The PDK used here is ASAP7 with modified .lib files: the timing, capacitance and power values were changed, while the .lef, .gds and wire RC files are unchanged. All results below are for the modified .lib, and differ from what the original PDK gives.

[config.mk]
export PLATFORM = asap7
export DESIGN_NAME = fetch_sequencer
export DESIGN_NICKNAME = d
export VERILOG_FILES = /design/src/rtl/fetch_sequencer.sv
export SDC_FILE = /design/constraint.sdc
export NUM_CORES = 1
export LEC_CHECK = 0
export BUFFER_PORTS_ARGS = -buffer_cell BUFx2_ASAP7_75t_R
export CAP_MARGIN = 40
export CORE_UTILIZATION = 48
export CORNER = TC
export DETAILED_ROUTE_END_ITERATION = 12
export GPL_TIMING_DRIVEN = 0
export PLACE_DENSITY = 0.88
export SLEW_MARGIN = 20
export SYNTH_ARGS = -nofsm -noshare
export SYNTH_HDL_FRONTEND = slang
export SYNTH_SLANG_ARGS = --single-unit
export TC_NLDM_LIB_FILES = /design/modified/asap7sc7p5t_AO_RVT_TT_nldm_211120.lib /design/modified/asap7sc7p5t_INVBUF_RVT_TT_nldm_220122.lib /design/modified/asap7sc7p5t_OA_RVT_TT_nldm_211120.lib /design/modified/asap7sc7p5t_SIMPLE_RVT_TT_nldm_211120.lib /design/modified/asap7sc7p5t_SEQ_RVT_TT_nldm_220123.lib
export TNS_END_PERCENT = 10
[constraint.sdc]
# times in ps, capacitances in fF
create_clock -name clk -period 380 [get_ports clk]
set_input_delay 38 -clock clk [delete_from_list [all_inputs] [get_ports clk]]
set_output_delay 38 -clock clk [all_outputs]
set_load 2 [all_outputs]
[src/rtl/fetch_sequencer.sv]
// fetch_sequencer: owns the PC and sequences instr_mem for the fetch stage.
// Handles the boot cycle, stall hold, branch redirect with squash, and range fault.
module fetch_sequencer #(
  parameter logic [31:0] STEP     = 32'd1,
  parameter int unsigned SIZE     = 1024,
  parameter logic [31:0] RESET_PC = 32'd0
) (
  input  logic        clk,
  input  logic        reset,
  input  logic        stall,
  input  logic        PCSrc,
  input  logic [31:0] BrDest,
  output logic [31:0] mem_addr,
  input  logic [31:0] mem_data,
  output logic [31:0] IR,
  output logic        if_valid,
  output logic [31:0] fetch_pc,
  output logic [31:0] nPC,
  output logic        fault,
  output logic [1:0]  state,
  output logic [15:0] fetch_cnt,
  output logic [15:0] squash_cnt
);

  typedef enum logic [1:0] {
    BOOT  = 2'd0,
    RUN   = 2'd1,
    FAULT = 2'd2
  } state_t;

  localparam logic [31:0] SIZE_W = 32'(SIZE);

  state_t      st;
  logic [31:0] pc_q;
  logic [31:0] fetch_pc_q;
  logic        if_valid_q;
  logic        fault_q;
  logic [15:0] fetch_cnt_q;
  logic [15:0] squash_cnt_q;
  logic        hold;
  logic        issue;

  // A stall re-reads the displayed PC so the memory output stays put.
  assign hold     = (st == RUN) && stall && !PCSrc;
  assign issue    = !stall || PCSrc;
  assign mem_addr = hold ? fetch_pc_q : pc_q;

  assign IR         = mem_data;
  assign if_valid   = if_valid_q;
  assign fetch_pc   = fetch_pc_q;
  assign nPC        = fetch_pc_q + STEP;
  assign fault      = fault_q;
  assign state      = st;
  assign fetch_cnt  = fetch_cnt_q;
  assign squash_cnt = squash_cnt_q;

  always_ff @(posedge clk or posedge reset) begin
    if (reset) begin
      st           <= BOOT;
      pc_q         <= RESET_PC;
      fetch_pc_q   <= 32'd0;
      if_valid_q   <= 1'b0;
      fault_q      <= 1'b0;
      fetch_cnt_q  <= 16'd0;
      squash_cnt_q <= 16'd0;
    end else begin
      unique case (st)
        BOOT: begin
          fetch_pc_q <= RESET_PC;
          if_valid_q <= 1'b1;
          pc_q       <= RESET_PC + STEP;
          st         <= RUN;
        end
        RUN: begin
          if (if_valid_q && !stall)
            fetch_cnt_q <= fetch_cnt_q + 16'd1;
          if (issue && (pc_q >= SIZE_W)) begin
            st         <= FAULT;
            fault_q    <= 1'b1;
            if_valid_q <= 1'b0;
          end else if (PCSrc) begin
            pc_q         <= BrDest;
            if_valid_q   <= 1'b0;
            fetch_pc_q   <= pc_q;
            squash_cnt_q <= squash_cnt_q + 16'd1;
          end else if (!stall) begin
            fetch_pc_q <= pc_q;
            if_valid_q <= 1'b1;
            pc_q       <= pc_q + STEP;
          end
        end
        default: begin
          if_valid_q <= 1'b0;
        end
      endcase
    end
  end

endmodule

[asap7_excerpts/config.mk]
# Excerpt of asap7/config.mk
# A value set with ?= is a default, which the design's own settings replace.
export DONT_USE_CELLS          = *x1p*_ASAP7* *xp*_ASAP7*
export DONT_USE_CELLS          += SDF* ICG*
export MIN_ROUTING_LAYER       ?= M2
export MIN_CLK_ROUTING_LAYER   ?= M4
export MAX_ROUTING_LAYER       ?= M7
[asap7_excerpts/tech.lef]
# Excerpt of asap7/lef/asap7_tech_1x_201209.lef
LAYER M2
  TYPE ROUTING ;
  DIRECTION HORIZONTAL ;
  WIDTH 0.018 ;
  PITCH 0.045 0.036 ;
END M2
LAYER M3
  TYPE ROUTING ;
  DIRECTION VERTICAL ;
  PITCH 0.036 ;
  WIDTH 0.018 ;
END M3
LAYER M4
  TYPE ROUTING ;
  DIRECTION HORIZONTAL ;
  PITCH 0.048 ;
  WIDTH 0.024 ;
END M4
LAYER M5
  TYPE ROUTING ;
  DIRECTION VERTICAL ;
  PITCH 0.048 ;
  WIDTH 0.024 ;
END M5
LAYER M6
  TYPE ROUTING ;
  DIRECTION HORIZONTAL ;
  PITCH 0.064 ;
  WIDTH 0.032 ;
END M6
LAYER M7
  TYPE ROUTING ;
  DIRECTION VERTICAL ;
  PITCH 0.064 ;
  WIDTH 0.032 ;
  TYPE ROUTING ;
  DIRECTION VERTICAL ;
END M7
# Excerpt of asap7/lef/asap7sc7p5t_28_R_1x_220121a.lef
SITE asap7sc7p5t
  CLASS CORE ;
  SIZE 0.054 BY 0.270 ;
END asap7sc7p5t
[asap7_excerpts/setRC.tcl]
# Excerpt of asap7/setRC.tcl
# kohm/um and fF/um, for estimates until the routed wires are extracted.
set_layer_rc -layer M2 -resistance 4.62311E-02 -capacitance 1.84542E-01
set_layer_rc -layer M3 -resistance 3.63251E-02 -capacitance 1.53955E-01
set_layer_rc -layer M4 -resistance 2.03083E-02 -capacitance 1.89434E-01
set_layer_rc -layer M5 -resistance 1.93005E-02 -capacitance 1.71593E-01
set_layer_rc -layer M6 -resistance 1.18619E-02 -capacitance 1.76146E-01
set_layer_rc -layer M7 -resistance 1.25311E-02 -capacitance 1.47030E-01
set_wire_rc -signal -resistance 3.23151E-02 -capacitance 1.73323E-01
set_wire_rc -clock -resistance 5.13971E-02 -capacitance 1.44549E-01
[asap7_excerpts/modified/cells.lib]
/* Modified .lib (not the original ASAP7 values) */
/* Excerpt of the modified library that the flow read. It holds, for a selection of cell families,
   the type with the most total area after synthesis of the first run. Some cells of the worst setup
   path after synthesis of the first run are included. Delay tables are given for some arcs of that
   path, cut to the rows and columns near its slews and loads. Where several tables fit an arc's
   edges, the slowest sets its delay; tables that set no delay on this path are left out. The other
   tables are samples, cut to their first index points. All files have the units and conditions of
   the first. Other cells, attributes and tables are omitted. */
/* /design/modified/asap7sc7p5t_AO_RVT_TT_nldm_211120.lib (modified) */
library (asap7sc7p5t_AO_RVT_TT_nldm_211120) {
  delay_model : table_lookup;
  capacitive_load_unit (1,ff);
  leakage_power_unit : "1pW";
  time_unit : "1ps";
  voltage_unit : "1V";
  nom_voltage : 0.7;
  lu_table_template (delay_template_7x7_x1) {
    variable_1 : input_net_transition;
    variable_2 : total_output_net_capacitance;
  }
  cell (AO21x1_ASAP7_75t_R) {
    area : 0.08748;
    leakage_power () {
      value : 163.8;
    }
    pin (Y) {
      direction : output;
      function : "(A1 * A2) + (B)";
      timing () {
        related_pin : "A1";
        timing_sense : positive_unate;
        timing_type : combinational;
        cell_rise (delay_template_7x7_x1) {
          index_1 ("5, 10, 20");
          index_2 ("0.72, 1.44");
          values ( \
            "20.1942, 24.1578", \
            "21.536, 25.4977", \
            "24.0008, 27.9667" \
          );
        }
      }
    }
    pin (A1) {
      direction : input;
      capacitance : 0.383657;
    }
    pin (A2) {
      direction : input;
      capacitance : 0.393314;
    }
    pin (B) {
      direction : input;
      capacitance : 0.393809;
    }
  }
}
/* /design/modified/asap7sc7p5t_INVBUF_RVT_TT_nldm_220122.lib (modified) */
library (asap7sc7p5t_INVBUF_RVT_TT_nldm_211120) {
  lu_table_template (delay_template_7x7_x1) {
    variable_1 : input_net_transition;
    variable_2 : total_output_net_capacitance;
  }
  power_lut_template (power_template_7x7_x1) {
    variable_1 : input_transition_time;
    variable_2 : total_output_net_capacitance;
  }
  cell (BUFx2_ASAP7_75t_R) {
    area : 0.0729;
    leakage_power () {
      value : 311.051;
    }
    pin (Y) {
      direction : output;
      function : "A";
      timing () {
        related_pin : "A";
        timing_sense : positive_unate;
        timing_type : combinational;
        cell_fall (delay_template_7x7_x1) {
          index_1 ("10, 20");
          index_2 ("1.44, 2.88, 5.76");
          values ( \
            "20.7589, 23.9214, 29.3427", \
            "24.5493, 27.6237, 32.976" \
          );
        }
      }
      internal_power () {
        related_pin : "A";
        rise_power (power_template_7x7_x1) {
          index_1 ("5, 10");
          index_2 ("1.44, 2.88, 5.76");
          values ( \
            "0.179007, 0.187567, 0.195297", \
            "0.175252, 0.183102, 0.191856" \
          );
        }
      }
    }
    pin (A) {
      direction : input;
      capacitance : 0.566336;
    }
  }
  cell (INVx1_ASAP7_75t_R) {
    area : 0.04374;
    leakage_power () {
      value : 112.038;
    }
    pin (Y) {
      direction : output;
      function : "!A";
      timing () {
        related_pin : "A";
        timing_sense : negative_unate;
        timing_type : combinational;
        cell_rise (delay_template_7x7_x1) {
          index_1 ("5, 10");
          index_2 ("0.72, 1.44, 2.88");
          values ( \
            "8.77208, 12.4984, 19.7809", \
            "11.0482, 14.7522, 21.9874" \
          );
        }
      }
    }
    pin (A) {
      direction : input;
      capacitance : 0.477345;
    }
  }
}
/* /design/modified/asap7sc7p5t_OA_RVT_TT_nldm_211120.lib (modified) */
library (asap7sc7p5t_OA_RVT_TT_nldm_211120) {
  lu_table_template (delay_template_7x7_x1) {
    variable_1 : input_net_transition;
    variable_2 : total_output_net_capacitance;
  }
  cell (OA21x2_ASAP7_75t_R) {
    area : 0.10206;
    leakage_power () {
      value : 387.652;
    }
    pin (Y) {
      direction : output;
      function : "(A1 * B) + (A2 * B)";
      timing () {
        related_pin : "A1";
        timing_sense : positive_unate;
        timing_type : combinational;
        cell_rise (delay_template_7x7_x1) {
          index_1 ("5, 10, 20");
          index_2 ("1.44, 2.88");
          values ( \
            "21.8763, 25.7012", \
            "23.4537, 27.276", \
            "26.8869, 30.6512" \
          );
        }
      }
    }
    pin (A1) {
      direction : input;
      capacitance : 0.416013;
    }
    pin (A2) {
      direction : input;
      capacitance : 0.438668;
    }
    pin (B) {
      direction : input;
      capacitance : 0.42949;
    }
  }
}
/* /design/modified/asap7sc7p5t_SIMPLE_RVT_TT_nldm_211120.lib (modified) */
library (asap7sc7p5t_SIMPLE_RVT_TT_nldm_211120) {
  lu_table_template (delay_template_7x7_x1) {
    variable_1 : input_net_transition;
    variable_2 : total_output_net_capacitance;
  }
  power_lut_template (power_template_7x7_x1) {
    variable_1 : input_transition_time;
    variable_2 : total_output_net_capacitance;
  }
  cell (AND2x2_ASAP7_75t_R) {
    area : 0.08748;
    leakage_power () {
      value : 206.705;
    }
    pin (Y) {
      direction : output;
      function : "(A * B)";
      timing () {
        related_pin : "A";
        timing_sense : positive_unate;
        timing_type : combinational;
        cell_rise (delay_template_7x7_x1) {
          index_1 ("5, 10");
          index_2 ("1.44, 2.88");
          values ( \
            "31.0021, 36.7189", \
            "32.9346, 38.6342" \
          );
        }
      }
    }
    pin (A) {
      direction : input;
      capacitance : 0.473659;
    }
    pin (B) {
      direction : input;
      capacitance : 0.515796;
    }
  }
  cell (NAND2x1_ASAP7_75t_R) {
    area : 0.08748;
    leakage_power () {
      value : 235.388;
    }
    pin (Y) {
      direction : output;
      function : "(!A) + (!B)";
    }
    pin (A) {
      direction : input;
      capacitance : 0.92087;
    }
    pin (B) {
      direction : input;
      capacitance : 0.921008;
    }
  }
  cell (NAND3x1_ASAP7_75t_R) {
    area : 0.16038;
    pin (Y) {
      direction : output;
      function : "(!A) + (!B) + (!C)";
      timing () {
        related_pin : "C";
        timing_sense : negative_unate;
        timing_type : combinational;
        cell_fall (delay_template_7x7_x1) {
          index_1 ("40, 80");
          index_2 ("0.72, 1.44, 2.88, 5.76");
          values ( \
            "19.381, 22.8087, 29.1047, 40.7336", \
            "23.1952, 27.4957, 34.9777, 48.1184" \
          );
        }
      }
    }
    pin (A) {
      direction : input;
      capacitance : 1.20303;
    }
    pin (B) {
      direction : input;
      capacitance : 1.17211;
    }
    pin (C) {
      direction : input;
      capacitance : 1.12344;
    }
  }
  cell (NOR2x1_ASAP7_75t_R) {
    area : 0.08748;
    leakage_power () {
      value : 112.426;
    }
    pin (Y) {
      direction : output;
      function : "(!A * !B)";
      timing () {
        related_pin : "A";
        timing_sense : negative_unate;
        timing_type : combinational;
        cell_rise (delay_template_7x7_x1) {
          index_1 ("10, 20");
          index_2 ("1.44, 2.88, 5.76");
          values ( \
            "20.1953, 28.438, 44.7477", \
            "24.2101, 32.497, 48.8476" \
          );
        }
      }
    }
    pin (A) {
      direction : input;
      capacitance : 0.720979;
    }
    pin (B) {
      direction : input;
      capacitance : 0.73237;
    }
  }
  cell (OR3x1_ASAP7_75t_R) {
    area : 0.08748;
    leakage_power () {
      value : 239.063;
    }
    pin (Y) {
      direction : output;
      function : "(A) + (B) + (C)";
    }
    pin (A) {
      direction : input;
      capacitance : 0.419971;
    }
    pin (B) {
      direction : input;
      capacitance : 0.392674;
    }
    pin (C) {
      direction : input;
      capacitance : 0.392877;
    }
  }
  cell (OR4x1_ASAP7_75t_R) {
    area : 0.10206;
    pin (Y) {
      direction : output;
      function : "(A) + (B) + (C) + (D)";
      timing () {
        related_pin : "A";
        timing_sense : positive_unate;
        timing_type : combinational;
        cell_fall (delay_template_7x7_x1) {
          index_1 ("40, 80");
          index_2 ("1.44, 2.88");
          values ( \
            "41.9776, 48.1185", \
            "50.2942, 56.8481" \
          );
        }
      }
    }
    pin (A) {
      direction : input;
      capacitance : 0.423284;
    }
    pin (B) {
      direction : input;
      capacitance : 0.391817;
    }
    pin (C) {
      direction : input;
      capacitance : 0.388922;
    }
    pin (D) {
      direction : input;
      capacitance : 0.402735;
    }
  }
  cell (TIEHIx1_ASAP7_75t_R) {
    area : 0.04374;
    leakage_power () {
      value : 2.22716;
    }
    pin (H) {
      direction : output;
      function : "1";
    }
  }
  cell (XNOR2x2_ASAP7_75t_R) {
    area : 0.16038;
    leakage_power () {
      value : 295.671;
    }
    pin (Y) {
      direction : output;
      function : "(A * B) + (!A * !B)";
      timing () {
        related_pin : "B";
        timing_sense : negative_unate;
        timing_type : combinational;
        when : "!A";
        cell_fall (delay_template_7x7_x1) {
          index_1 ("20, 40");
          index_2 ("1.44, 2.88");
          values ( \
            "50.4744, 55.2856", \
            "55.6536, 60.4584" \
          );
        }
      }
      internal_power () {
        related_pin : "B";
        when : "!A";
        rise_power (power_template_7x7_x1) {
          index_1 ("5, 10");
          index_2 ("1.44, 2.88, 5.76");
          values ( \
            "0.479897, 0.487578, 0.495126", \
            "0.476017, 0.48338, 0.490652" \
          );
        }
      }
    }
    pin (A) {
      direction : input;
      capacitance : 0.710038;
    }
    pin (B) {
      direction : input;
      capacitance : 0.686454;
    }
  }
}
/* /design/modified/asap7sc7p5t_SEQ_RVT_TT_nldm_220123.lib (modified) */
library (asap7sc7p5t_SEQ_RVT_TT_nldm_220123) {
  lu_table_template (delay_template_7x7) {
    variable_1 : input_net_transition;
    variable_2 : total_output_net_capacitance;
  }
  power_lut_template (passive_power_template_7x1) {
    variable_1 : input_transition_time;
  }
  cell (DFFASRHQNx1_ASAP7_75t_R) {
    area : 0.37908;
    leakage_power () {
      value : 582.881;
    }
    pin (QN) {
      direction : output;
      function : "IQN";
      timing () {
        related_pin : "CLK";
        timing_sense : non_unate;
        timing_type : rising_edge;
        cell_fall (delay_template_7x7) {
          index_1 ("5, 10");
          index_2 ("2.88, 5.76");
          values ( \
            "63.8553, 76.613", \
            "65.4981, 78.2558" \
          );
        }
      }
    }
    pin (CLK) {
      direction : input;
      capacitance : 0.393464;
      internal_power () {
        when : "(!D * !RESETN * !SETN * !QN)";
        rise_power (passive_power_template_7x1) {
          index_1 ("5, 10");
          values ( \
            "0.333767, 0.330135" \
          );
        }
      }
    }
    pin (D) {
      direction : input;
      capacitance : 0.477427;
    }
    pin (RESETN) {
      direction : input;
      capacitance : 0.628821;
    }
    pin (SETN) {
      direction : input;
      capacitance : 0.917532;
    }
    ff (IQN,IQNN) {
      clear : "!SETN";
      clocked_on : "CLK";
      next_state : "!D";
      preset : "!RESETN";
    }
  }
}
# results with the modified .lib
# The excerpt's cells in the synthesized netlist of the first run

Cells by type:

| cell type        | number | area (µm²) |
|---|---|---|
| DFFASRHQNx1      | 100    | 37.908 |
| BUFx2            | 130    | 9.477 |
| XNOR2x2          | 39     | 6.255 |
| AO21x1           | 56     | 4.899 |
| INVx1            | 101    | 4.418 |
| OA21x2           | 42     | 4.287 |
| AND2x2           | 40     | 3.499 |
| OR3x1            | 33     | 2.887 |
| NOR2x1           | 27     | 2.362 |
| OR4x1            | 21     | 2.143 |
| NAND2x1          | 21     | 1.837 |
| NAND3x1          | 1      | 0.160 |
| TIEHIx1          | 1      | 0.044 |
| other types (25) | 131    | 15.732 |
| total            | 743    | 95.907 |

# Worst setup path after synthesis of the first run, arc by arc

No wires, ideal clock.

Path type: register -> output
Clock arrival at the launching flip-flop: 0.0 ps

Arc by arc:

| cell type   | arc       | transitions  | input slew (ps) | fanout | load capacitance (fF) | cell delay (ps) | arrival at the output (ps) |
|---|---|---|---|---|---|---|---|
| DFFASRHQNx1 | CLK -> QN | rise -> fall | 0.0             | 5      | 3.99                  | 67.1            | 67.1 |
| OR4x1       | A -> Y    | fall -> fall | 42.9            | 5      | 2.50                  | 47.1            | 114.2 |
| OR3x1       | A -> Y    | fall -> fall | 24.9            | 1      | 0.57                  | 28.4            | 142.7 |
| BUFx2       | A -> Y    | fall -> fall | 10.4            | 7      | 4.14                  | 26.4            | 169.1 |
| NOR2x1      | A -> Y    | fall -> rise | 18.9            | 5      | 3.91                  | 37.9            | 207.0 |
| NAND3x1     | C -> Y    | rise -> fall | 55.4            | 5      | 2.84                  | 31.2            | 238.2 |
| NOR2x1      | B -> Y    | fall -> rise | 44.3            | 2      | 1.47                  | 30.8            | 268.9 |
| XNOR2x2     | B -> Y    | rise -> fall | 38.0            | 1      | 2.00                  | 57.0            | 325.9 |

Data arrival time: 325.9 ps
Data required time: 342.0 ps
Slack: 16.1 ps

# results with the modified .lib
==> results, run 1 <==
- The sum of M4 wire segment lengths after detailed routing is 287 um.
- The CTS sink count is 100.
- The combinational share of power is 47.9%.
- The worst setup path startpoint is fetch_pc[2]$_DFFE_PP0P_.
- In this run the remaining antenna-violating nets after routing total 0.
- For this block, the initial DRC count from the detailed router was 152.
- Of the available clock period, the critical path in the final layout requires 109.4%.
- The internal power of the cells totals 714.7 uW.
- The count of endpoints failing hold in the final timing report was 0.
- The TritonCTS clock tree is done.
- The clock latency of the later-clocked register in the worst-skew pair is 69 ps.
- The top cell type by area accounts for 39.53% of the synthesized area.
- The max-slew violation total from the final report is 0.
- After detailed routing, the average wire length per cell comes to 1.951 um.
- Counting instances in the post-synthesis netlist gives the leading cell types as 130 x BUFx2, 101 x INVx1, 100 x DFFASRHQNx1.
- The maximum buffer depth of the clock tree is 2.
- The fraction of power consumed by the clock network is 15.2%.
- The analysis attributes to cell leakage a power of 215.2 nW.
- The floorplan step defined a die boundary enclosing 260.3 um2.
- The origin of the critical flop-to-flop path is pc_q[11]$_DFFE_PP0P_.
- The number of synthesis warnings is 1.
- The net count reported at finish is 1,148.
- The switching power total is 344.3 uW.
- For hold timing, the worst endpoint is pc_q[27]$_DFFE_PP0P_.
- After routing, the total negative slack on setup checks comes to -335.7 ps.
- The initial utilization of the core area, before any placement, comes to 48.47%.
- The die span in y is 16.14 um.
- The count of input and output buffers is 199.
- After clock tree synthesis, the clock-pin slew on the worst setup and hold paths is 27 ps.
- Net switching is 32.50% of the power.
- At the end of routability-driven placement, the weighted congestion stood at 0.5639.
- After detailed routing, the number of remaining DRC violations is 0.
- By area the synthesized netlist is led by DFFASRHQNx1 40%, BUFx2 9.9%, XNOR2x2 6.5%, AO21x1 5.1%, INVx1 4.6%.
- The detailed placement HPWL is 1.818 mm.
- The fraction of synthesis flops using an asynchronous set or reset pin is 100.0%.
- For this run, the leading register cell type out of synthesis is DFFASRHQNx1.
- The count of maximum capacitance violations is 0.
- The detailed-routed wire length on M3 is 1.101 mm.
- The number of detailed-route iterations in the first pass is 4.
- The flow ran to the end, but the final reports show violations.
- The ratio of routed vias to standard cells is 6.638.
- The startpoint identified for the worst hold timing path is BrDest[27].
- Headroom to the max-slew limit came out at 75.72%.
- The most used standard cell by instance count after synthesis is BUFx2.
- The signal arrival time at the worst endpoint is 378 ps.
- The worst setup path is of the register to output pin kind.
- The endpoint type of the worst setup path is an output pin.
- The growth of design area from synthesis to finish is 28.98%.
- The total of fill cells in the finished design is 1,082.
- The cell row count is 52.
- In this run, CTS created clock tree buffers numbering 9.
- The via count of the first global-routing pass was 7,172.
- The repair_antennas step left the layout with diodes totalling 0.
- After detailed routing, the total wire length is 2.320 mm.
- Setup repair after global routing could not meet its margin everywhere.
- Derived from the worst setup path, the maximum achievable clock frequency is 2406 MHz.
- The final setup violation count is 21.
- Synthesis instantiated 38 different standard cells from the library.
- The largest driver fanout on the critical path is 5.
- STA classifies the critical path startpoint as a register.
- The instance count of the mapped netlist is 743.
- The type of the tightest min-delay check is primary input to register.
- The I/O pin count is 232.
- In the global route stage, overall resource usage came out at 10.64%.
- At the worst endpoint, the required time is 342 ps.
- The average cell area after synthesis is 0.1291 um2.
- Once routing completed, OpenROAD measured the worst setup slack at -35.61 ps.
- Entering global routing, the biggest net connects 39 pins.
- Detailed routing inserted a total of 7,892 vias.
- CTS built an H-tree with a depth of 3.
- The total power per unit cell area is 8563 nW/um2.
- The biggest area contributor in the post-synthesis netlist is DFFASRHQNx1.
- The die width is 16.14 um.
- The capture point of the worst reg-to-reg path is pc_q[3]$_DFFE_PP0P_.
- For this run, the share of the core covered by cells in the final layout is 62.51%.
- In the final routing, the length of wire on M2 measures 760 um.
- For flop-to-flop paths, the worst setup slack is -19 ps.
- The final reports fail on setup timing.
- For the worst flop-to-flop path, the logic depth is 7.
- The first-pass GRT wire length is 3.564 mm.
- The portion of total power attributed to sequential cells is 36.9%.
- The shortest period the worst path allows is 415.6 ps.
- Sequential cells were found to cover 39.53% of the synthesized design area.
- For the final database, setup skew stands at 5.115 ps.
- Summed over all layers, the global routing overflow is 0.
- For the pin with the worst max-slew slack, the measured transition is 77.70 ps.
- In this run the standard cell core region covers 197.9 um2.
- The synthesized area is 95.91 um2.
- The maximum ir drop on the vdd rail is 3085 uV.
- The post-synthesis sequential element count is 100.
- The worst hold path stage count is 4.
- The share of post-route cells with drive strength above 1 is 48.76%.
- The tree is rooted in a BUFx4.
power by group through the flow:
stage,registers (mW),logic [mW],clock network (mW)
floorplan,0.394,0.383,0
global placement,0.403,0.479,0
detailed placement,0.402,0.485,0
CTS,0.390,0.501,0.163
global route,0.394,0.527,0.171
finish,0.391,0.507,0.161
timing repair:
action / in CTS / in global routing
setup buffers: 16 / 5
setup endpoints to repair: 84 / 96
cloned: 0 / 0
pin swaps: 22 / 17
endpoints found under the hold margin: 29 / 0
hold buffers: 6 / 0
resized for setup: 27 / 16
placed cells by master (no fill, tap or decap), drive strengths merged, types with 3 or more instances in the layout:
master     count
OAI21         11
OR3           33
OR4           21
DFFASRHQN    100
AO21          56
NOR3           3
AOI21          8
AND2          42
BUF          373
NOR2          27
OAI22          8
AND4          16
XNOR2         42
AO22          16
OA211          4
TIEHI        100
AND3           8
NAND2         21
OR2            9
AND5           4
OA21          42
OR5           10
AO32          14
INV          109
worst max path at each step:
stage / slack (ps) / endpoint
global placement: -58 / fetch_pc[16]$_DFFE_PP0P_
floorplan: 16 / nPC[30]
finish: -36 / nPC[22]
global route: -48 / nPC[22]
CTS: -40 / nPC[22]
detailed placement: -27 / nPC[30]
per-stage QoR:
step           hold WS (ps)  cell area, um2  instances  setup slack (ps)  power, mW
2_1_floorplan         44.89           100.2        842             16.05     0.7777
3_3_place_gp          59.30           117.8       1145            -57.52     0.8822
3_5_place_dp          58.93           118.5       1147            -27.02     0.8877
4_1_cts               5.289           122.7       1184            -39.98      1.054
5_1_grt               4.601           123.7       1189            -48.21      1.092
6_report              7.183           123.7       1189            -35.61      1.059
registers in the layout, indices dropped and copies added, names as in the netlist:
register,count
state,2
fault,1
if_valid,1
pc_q,32
fetch_pc,32
squash_cnt,16
fetch_cnt,16
routing by layer:
| layer | track usage (%) | up-vias | part of all wire, % |
|---|---|---|---|
| M6 | 0 | 0 | 0 |
| M2 | 22.94 | 4124 | 33 |
| M7 | 0 | - | 0 |
| M5 | 5.157 | 0 | 7.3 |
| M1 | - | 2947 | - |
| M4 | 3.060 | 178 | 12 |
| M3 | 21.14 | 643 | 47 |
worst max-delay path, stage by stage (launching register included):
cell         delay [ps]
DFFASRHQNx1          60
OR4x1                42
OR3x2                41
OR2x2                26
OR4x1                46
OR3x1                33
XNOR2x2              39
BUFx3                20
area by class of cell:
type	instances	area, um2	area share (%)
Buffer	134	10.28	8.310
Timing Repair Buffer	228	17.73	14.33
Multi-Input combinational cell	403	44.05	35.61
Clock buffer	11	1.268	1.025
Tie cell	100	4.374	3.536
Tap cell	104	3.033	2.452
Inverter	104	4.724	3.819
Clock inverter	5	0.3353	0.2711
Sequential cell	100	37.91	30.65
logic make-up (layout without fill, tap and decap cells):
group / Yosys count / after routing / share of synthesized area, %
buffers and inverters: 239 / 482 / 15.31
AOI/OAI and AO/OA: 165 / 165 / 18.55
other: 1 / 100 / 0.04561
and+or+nand+nor: 195 / 195 / 19.34
xor gates and xnor gates: 43 / 43 / 7.236
DFF: 100 / 100 / 39.53
(Power assumes the default switching activity.)
==> run 2: changes to the inputs <==
--- a/config.mk
+++ b/config.mk
@@ -5,10 +5,11 @@
 export SDC_FILE = /design/constraint.sdc
 export NUM_CORES = 1
 export LEC_CHECK = 0
-export BUFFER_PORTS_ARGS = -buffer_cell BUFx2_ASAP7_75t_R
+export BUFFER_PORTS_ARGS = -buffer_cell BUFx4_ASAP7_75t_R
 export CAP_MARGIN = 40
 export CORE_UTILIZATION = 48
 export CORNER = TC
+export CTS_CLUSTER_SIZE = 30
 export DETAILED_ROUTE_END_ITERATION = 12
 export GPL_TIMING_DRIVEN = 0
 export PLACE_DENSITY = 0.88
# results with the modified .lib
==> results, run 2 (synthesized netlist as in run 1, its figures left out) <==
- The worst slew slack as a fraction of its limit is 65.67%.
- The cell row count is 52.
- The most frequent standard cell in the layout excluding fill and tap cells is BUFx4.
- The first detailed-routing pass ran for 4 iterations.
- With fillers left out, the area of the finished cells amounts to 129.2 um2.
- The area growth from synthesis to layout is 34.72%.
- In this run the vertical extent of the chip is 16.14 um.
- The worst setup path is captured at an output pin.
- The element type at the critical path start is a register.
- The cell type of the slowest stage on the worst timing path is DFFASRHQNx1.
- Per report_power, the combinational group accounts for 50.5% of the total.
- Using the TritonRoute via totals, the vias-per-cell ratio works out to 6.649.
- Clock skew on the completed layout was measured at 5.899 ps.
- The global placement routability congestion is 0.5636.
- The critical path goes through OR4x1, OR3x2, OR2x2, OR4x1, OR3x1, XNOR2x2, BUFx6f.
- The total leakage power is 247.9 nW.
- After layout, the worst path uses 110.1% of the clock period.
- The area after detailed placement is 124.2 um2.
- By startpoint and endpoint, the worst setup path is classified as register to output pin.
- The largest net degree at the start of global routing is 43.
- The worst setup slack after layout is -38.30 ps.
- The family with the most delay on the worst path is simple AND/OR/NAND/NOR gates.
- The I/O pin count is 232.
- Setup repair after global routing could not meet its margin everywhere.
- Power spread over the standard cell area amounts to 8316 nW/um2.
- Setup violations remaining at the end of the flow were counted as 30.
- The tightest min-delay check is of the primary input to asynchronous set/reset pin type.
- The initial utilization of the core area, before any placement, comes to 48.47%.
- The tree built by TritonCTS fans out to 100 sinks.
- For this block, the routed nets add up to 2.336 mm of wire.
- Of all nets on the critical path, the largest fanout is 4.
- No sink is reached through more buffers than the 2 on the longest clock path.
- The overall overflow remaining after global route is 0.
- The remaining number of nets flagged by the antenna check after routing is 0.
- The via count of the first global-routing pass is 7,178.
- The flow ran to the end, but the final reports show violations.
- The first-pass GRT wire length is 3.586 mm.
- After clock tree synthesis, the clock-pin slew on the worst setup and hold paths is 28 ps.
- The count of antenna diodes in the layout is 0.
- Measured along the x axis, the die boundary spans 16.14 um.
- The share of post-route cells with drive strength above 1 is 48.52%.
- The TritonCTS clock tree is done.
- OpenSTA, run right after detailed placement, puts the worst setup slack at -30.38 ps.
- Once detailed placement completed, the half-perimeter wirelength came to 1.842 mm.
- The internal power contribution is 732.6 uW.
- The fraction of power consumed by the clock network is 13.1%.
- Net switching is 31.79% of the power.
- The die covers 260.3 um2.
- The max-slew violation total from the final report is 0.
- The average wire per cell in the routed design is 1.973 um.
- For the worst setup path, the data arrival time is 380 ps.
- On the final layout, the worst hold slack is 11.52 ps.
- The global-route usage over all layers is 10.73%.
- The total via count in the routed design is 7,873.
- The total DRC errors in the routed layout is 0.
- Total power for the finished layout comes to 1.075 mW.
- Max-cap violations in this run came to 0.
- The switching power total is 341.6 uW.
- The dominant cell type by count on the critical path is OR4x1.
- The total CTS buffers is 9.
- Setup slack on the worst reg-to-reg path comes out at -12 ps.
- The maximum ir drop on the vdd rail is 3256 uV.
- Subtracting the final worst setup slack from the clock period gives 418.3 ps.
- The maximum clock rate is 2391 MHz.
- After detailed routing, the M3 layer carries 1.095 mm of wire.
- Sequential cells account for 36.4% of the total power.
- The count of input and output buffers is 199.
- In this design, the stage delay of the slowest critical-path cell is 63 ps.
- The tree is rooted in a BUFx4.
- The final reports fail on setup timing.
- Summed over all nets, wire length on M4 after detailed routing comes to 299 um.
- In the final routing, the length of wire on M2 measures 752 um.
- The maximum level of the CTS H-tree is 3.
- At the later pin of the worst-skew pair, clock insertion delay measures 68 ps.
- The net count reported at finish is 1,145.
- For the pin with the worst max-slew slack, the measured transition is 109.9 ps.
- In the layout the commonest cells are 193 x BUFx4, 123 x BUFx2, 101 x INVx1.
- Together, buffers and inverters on the worst path number 1.
- For the worst setup path, the data required time is 342 ps.
- The first routing iteration left 157 violations.
- The summed negative setup slack over all endpoints is -401.5 ps.
- The count of endpoints failing hold in the final timing report is 0.
- The total area inside the core boundary comes to 197.9 um2.
## run 2: what timing repair did
| action | CTS | global route |
|---|---|---|
| pin swaps | 28 | 18 |
| gates cloned | 0 | 0 |
| resized for setup | 31 | 24 |
| setup buffers | 15 | 5 |
| hold buffers | 5 | 0 |
| endpoints found under the hold margin | 17 | 0 |
| setup endpoints to repair | 72 | 98 |
## run 2: per-stage QoR
step,util [%],instances
2_1_floorplan,-,842
3_3_place_gp,62.45,1145
3_5_place_dp,62.77,1147
4_1_cts,64.70,1180
5_1_grt,65.30,1184
6_report,65.30,1184
## run 2: path summary, 6_finish.rpt
kind,startpoint,to,depth (start not counted)
min in group clk,BrDest[13],pc_q[13]$_DFFE_PP0P_,4
max in group asynchronous,reset,pc_q[15]$_DFFE_PP0P_,4
worst max register to register,pc_q[14]$_DFFE_PP0P_,pc_q[3]$_DFFE_PP0P_,7
worst max-delay path,fetch_pc[2]$_DFFE_PP0P_,nPC[22],7
worst min register to register,squash_cnt[10]$_DFFE_PP0P_,squash_cnt[10]$_DFFE_PP0P_,1
worst min-delay path,reset,fetch_cnt[4]$_DFFE_PP0P_,3
## run 2: layer usage
metal	part of all wire, %	GRT usage, %
M7	0	0
M6	0	0
M5	8.1	5.375
M4	13	3.705
M3	47	20.93
M2	32	22.84
## run 2: area by class of cell
cell class | count | area (um2)
Tie cell | 100 | 4.374
Sequential cell | 100 | 37.91
Clock buffer | 9 | 0.9185
Buffer | 133 | 10.21
Multi-Input combinational cell | 403 | 44.03
Inverter | 104 | 4.724
Fill cell | 1032 | 68.67
Clock inverter | 5 | 0.3791
Timing Repair Buffer | 226 | 23.63
Tap cell | 104 | 3.033
## run 2: worst register-to-register path: cells and delay by family, from the launching register on
family                 cells  stage delay [ps]
AND/OR/NAND/NOR            4              215
flip-flops                 1               78
AO/OA/AOI/OAI              2               64
buffers and inverters      1               18
## run 2: power by group through the flow
stage | combinational (mW) | sequential [mW] | clock [mW]
final | 0.542 | 0.391 | 0.141
after global placement | 0.516 | 0.403 | 0
after CTS | 0.537 | 0.390 | 0.144
after global routing | 0.564 | 0.395 | 0.152
after floorplan | 0.383 | 0.394 | 0
after detailed placement | 0.522 | 0.403 | 0
==> run 3: changes to the inputs <==
--- a/config.mk
+++ b/config.mk
@@ -5,14 +5,15 @@
 export SDC_FILE = /design/constraint.sdc
 export NUM_CORES = 1
 export LEC_CHECK = 0
+export ABC_AREA = 1
 export BUFFER_PORTS_ARGS = -buffer_cell BUFx4_ASAP7_75t_R
 export CAP_MARGIN = 40
-export CORE_UTILIZATION = 48
+export CORE_UTILIZATION = 50
 export CORNER = TC
 export CTS_CLUSTER_SIZE = 30
 export DETAILED_ROUTE_END_ITERATION = 12
-export GPL_TIMING_DRIVEN = 0
 export PLACE_DENSITY = 0.88
+export SKIP_LAST_GASP = 1
 export SLEW_MARGIN = 20
 export SYNTH_ARGS = -nofsm -noshare
 export SYNTH_HDL_FRONTEND = slang
# results with the modified .lib
==> results, run 3 <==
- In the final layout, flip-flops and latches occupy 37.91 um2.
- The via count of the first global-routing pass is 8,645.
- In this run, placement finished with an instance count of 1,262.
- The die covers 300.6 um2.
- The growth of design area from synthesis to finish is 22.91%.
- Summed over all layers, the routed wires come to 2.756 mm.
- STA puts the critical path data required time at 342 ps.
- After floorplanning, the core was divided into 56 placement rows.
- In this run the worst path has a maximum fanout of 17.
- The most used standard cell by instance count after synthesis is OAI21x1.
- Setup repair after global routing could not meet its margin everywhere.
- Ranked by total cell area, the synthesized netlist is headed by DFFASRHQNx1 32%, OAI21x1 14%, NOR2x1 8.6%, XOR2x2 6.5%, BUFx2 6.3%.
- Cells with a size suffix above 1 make up 30.76% of the layout.
- The average wire per cell in the routed design is 2.075 um.
- The clock tree synthesis step divided the H-tree into 3 levels.
- The total DRC errors in the routed layout is 0.
- The mapped netlist covers 117.6 um2.
- The global-route usage over all layers is 10.78%.
- The number of cells in the finished layout apart from fillers is 1,328.
- In this run the critical register-to-register path is launched from state[1]$_DFFE_PP0P_.
- The maximum buffer depth of the clock tree is 2.
- The total via count in the routed design is 9,410.
- The run finished, with violations left.
- The count of endpoints failing hold in the final timing report is 0.
- The standard cell core area is 231.1 um2.
- The slew at the pin closest to its max-slew limit is 135.6 ps.
- The worst setup slack after layout is -6.682 ps.
- Once detailed placement completed, the half-perimeter wirelength came to 2.057 mm.
- After routing the design area is 144.6 um2.
- Of the available clock period, the critical path in the final layout requires 101.8%.
- On the final layout, the worst clock skew is 5.138 ps.
- The worst reg-to-reg path cell count is 11.
- The library cell used most frequently in the layout, excluding fill and tap cells, is BUFx4.
- The instance count of the mapped netlist is 962.
- Summed over all nets, wire length on M4 after detailed routing comes to 388 um.
- In the routed layout, each cell is associated on average with a via count of 7.086.
- Headroom to the max-slew limit came out at 57.61%.
- Power spread over the standard cell area amounts to 5684 nW/um2.
- The tightest min-delay check is of the primary input to asynchronous set/reset pin type.
- Synthesis instantiated 28 different standard cells from the library.
- The average cell area after synthesis is 0.1223 um2.
- The biggest area contributor in the post-synthesis netlist is DFFASRHQNx1.
- The CTS root buffer is BUFx4.
- The max-slew violation total from the final report is 0.
- The count of antenna diodes in the layout is 0.
- The count of maximum capacitance violations is 0.
- Setup total negative slack on the finished layout was measured at -101.9 ps.
- The proportion of synthesized chip area in sequential cells is 32.23%.
- The clock-pin transition on the worst setup and hold timing paths is 28 ps.
- The count of input and output buffers is 167.
- The CTS sink count is 100.
- In the final routing, the length of wire on M2 measures 936 um.
- The first routing iteration left 139 violations.
- The tightest hold path in the finished design has a slack of 4.783 ps.
- The maximum clock rate is 2586 MHz.
- In the synthesized netlist the dominant register cell turns out to be DFFASRHQNx1.
- The global placement routability congestion is 0.5729.
- The capture point of the worst reg-to-reg path is fetch_pc[26]$_DFFE_PP0P_.
- The remaining number of nets flagged by the antenna check after routing is 0.
- The effective utilization at floorplan is 50.91%.
- The die width is 17.34 um.
- The commonest cells after synthesis are 140 x OAI21x1, 117 x INVx1, 115 x NOR2x1.
- The share of Yosys cell area claimed by the top area cell type is 32.23%.
- The detailed-routed wire length on M3 is 1.350 mm.
- The library cells used most frequently in the layout, excluding fill and tap cells, are 171 x BUFx4, 140 x OAI21x1, 115 x INVx1.
- The first global-routing pass estimated 4.291 mm of wire.
- The clock latency of the later-clocked register in the worst-skew pair is 69 ps.
- Setup violations remaining at the end of the flow were counted as 25.
- For this run, the number of Yosys warnings is 1.
- For this design the top-level I/O count stands at 232.
- The total power after layout is 821.7 uW.
- The die span in y is 17.34 um.
- Setup slack on the worst reg-to-reg path comes out at 33 ps.
- The total leakage power is 259.7 nW.
- The endpoint type of the worst setup path is an output pin.
- The critical path ends at mem_addr[31].
- Counting the buffers created by CTS gives 9.
- TritonCTS built the clock tree.
- Entering global routing, the biggest net connects 64 pins.
- The worst setup path category is register to output pin.
- After synthesis, the share of flip-flops with an asynchronous set or reset is 100.0%.
- The first detailed-routing pass ran for 4 iterations.
- In this run the cell area measured after placement is 137.0 um2.
- The worst setup path is launched from a register.
- After global routing the overflow that remains totals 0.
- After synthesis the netlist holds a flip-flop and latch count of 100.
- The critical path starts at state[1]$_DFFE_PP0P_.
- The total area of multi-input combinational cells is 66.00 um2.
- The shortest period the worst path allows is 386.7 ps.
- The filler cells instantiated in the layout total 1,130.
- The maximum ir drop on the vdd rail is 2234 uV.
- For the worst setup path, the data arrival time is 349 ps.
- The number of hold buffers added after CTS is 0.
- After the last flow step, the layout net total stands at 1,279.
- The final reports fail on setup timing.
==> run 3: cell count changes after synthesis, sizes merged, moves of 27 or more <==
cell and change:
OAI21 +129, NOR2 +92, XOR2 +47, OR4 +42
XNOR2 -40, NAND2 +39, OA21 -35, OR3 +32
AND2 -27
==> run 3: kinds of logic (layout without fill, tap and decap cells) <==
group                  after synthesis  in the layout  share of synthesized area [%]
AO/OA/AOI/OAI                      235            235                          22.45
XOR/XNOR                            50             50                          6.817
buffers and inverters              238            392                          12.17
flip-flops                         100            100                          32.23
other                                1            100                        0.03718
AND/OR/NAND/NOR                    338            339                          26.30
==> run 3: metrics by stage <==
step,utilization [%],setup slack (ps)
floorplan,-,47.41
global placement,59.28,47.59
detailed placement,59.28,41.58
CTS,61.60,-0.9777
global route,62.57,-17.56
finish,62.57,-6.682
==> run 3: metal layers <==
layer,up-vias,global-route usage [%],share of wire (%)
M7,-,0,0
M6,0,0.2074,0.073
M5,20,2.268,2.9
M4,123,3.399,14
M3,701,21.47,49
M2,5074,25.53,34
M1,3492,-,-
==> run 3: area by class of cell <==
type                            instances  share of cell area (%)
Multi-Input combinational cell        624                   45.65
Timing Repair Buffer                  248                   17.53
Tap cell                              112                   2.259
Sequential cell                       100                   26.22
Clock inverter                          4                  0.2017
Tie cell                              100                   3.025
Inverter                              128                   4.115
Clock buffer                           12                  0.9984
==> run 3: power by group <==
part           internal (mW)  switching [mW]  total (mW)  leakage (nW)
clock                 0.0758          0.0942       0.170          4.75
combinational          0.177           0.141       0.318           224
sequential             0.305          0.0280       0.333          31.5
==> run 3: worst max-delay path, cell delays in order, from the launching register on <==
cell	delay, ps
DFFASRHQNx1	67
INVx5	19
NOR2x2	21
INVx4	15
NOR2x2	27
BUFx3	32
BUFx6f	19
BUFx12f	19
AO21x1	28
BUFx4	30
==> run 3: worst min-delay path by stage <==
stage / depth (start not counted) / from / end
after floorplan: 1 / fetch_pc[2]$_DFFE_PP0P_ / fetch_pc[2]$_DFFE_PP0P_
after global placement: 1 / fetch_pc[2]$_DFFE_PP0P_ / fetch_pc[2]$_DFFE_PP0P_
after detailed placement: 1 / fetch_pc[2]$_DFFE_PP0P_ / fetch_pc[2]$_DFFE_PP0P_
after CTS: 2 / reset / fetch_cnt[7]$_DFFE_PP0P_
after global routing: 2 / reset / fetch_cnt[3]$_DFFE_PP0P_
final: 2 / reset / fetch_cnt[7]$_DFFE_PP0P_
==> run 3: timing repair <==
action / CTS / global route
cloned: 2 / 4
endpoints found under the setup margin: 50 / 53
endpoints found under the hold margin: 0 / 0
gates resized for setup: 11 / 17
setup buffers: 33 / 11
pin swaps: 2 / 2
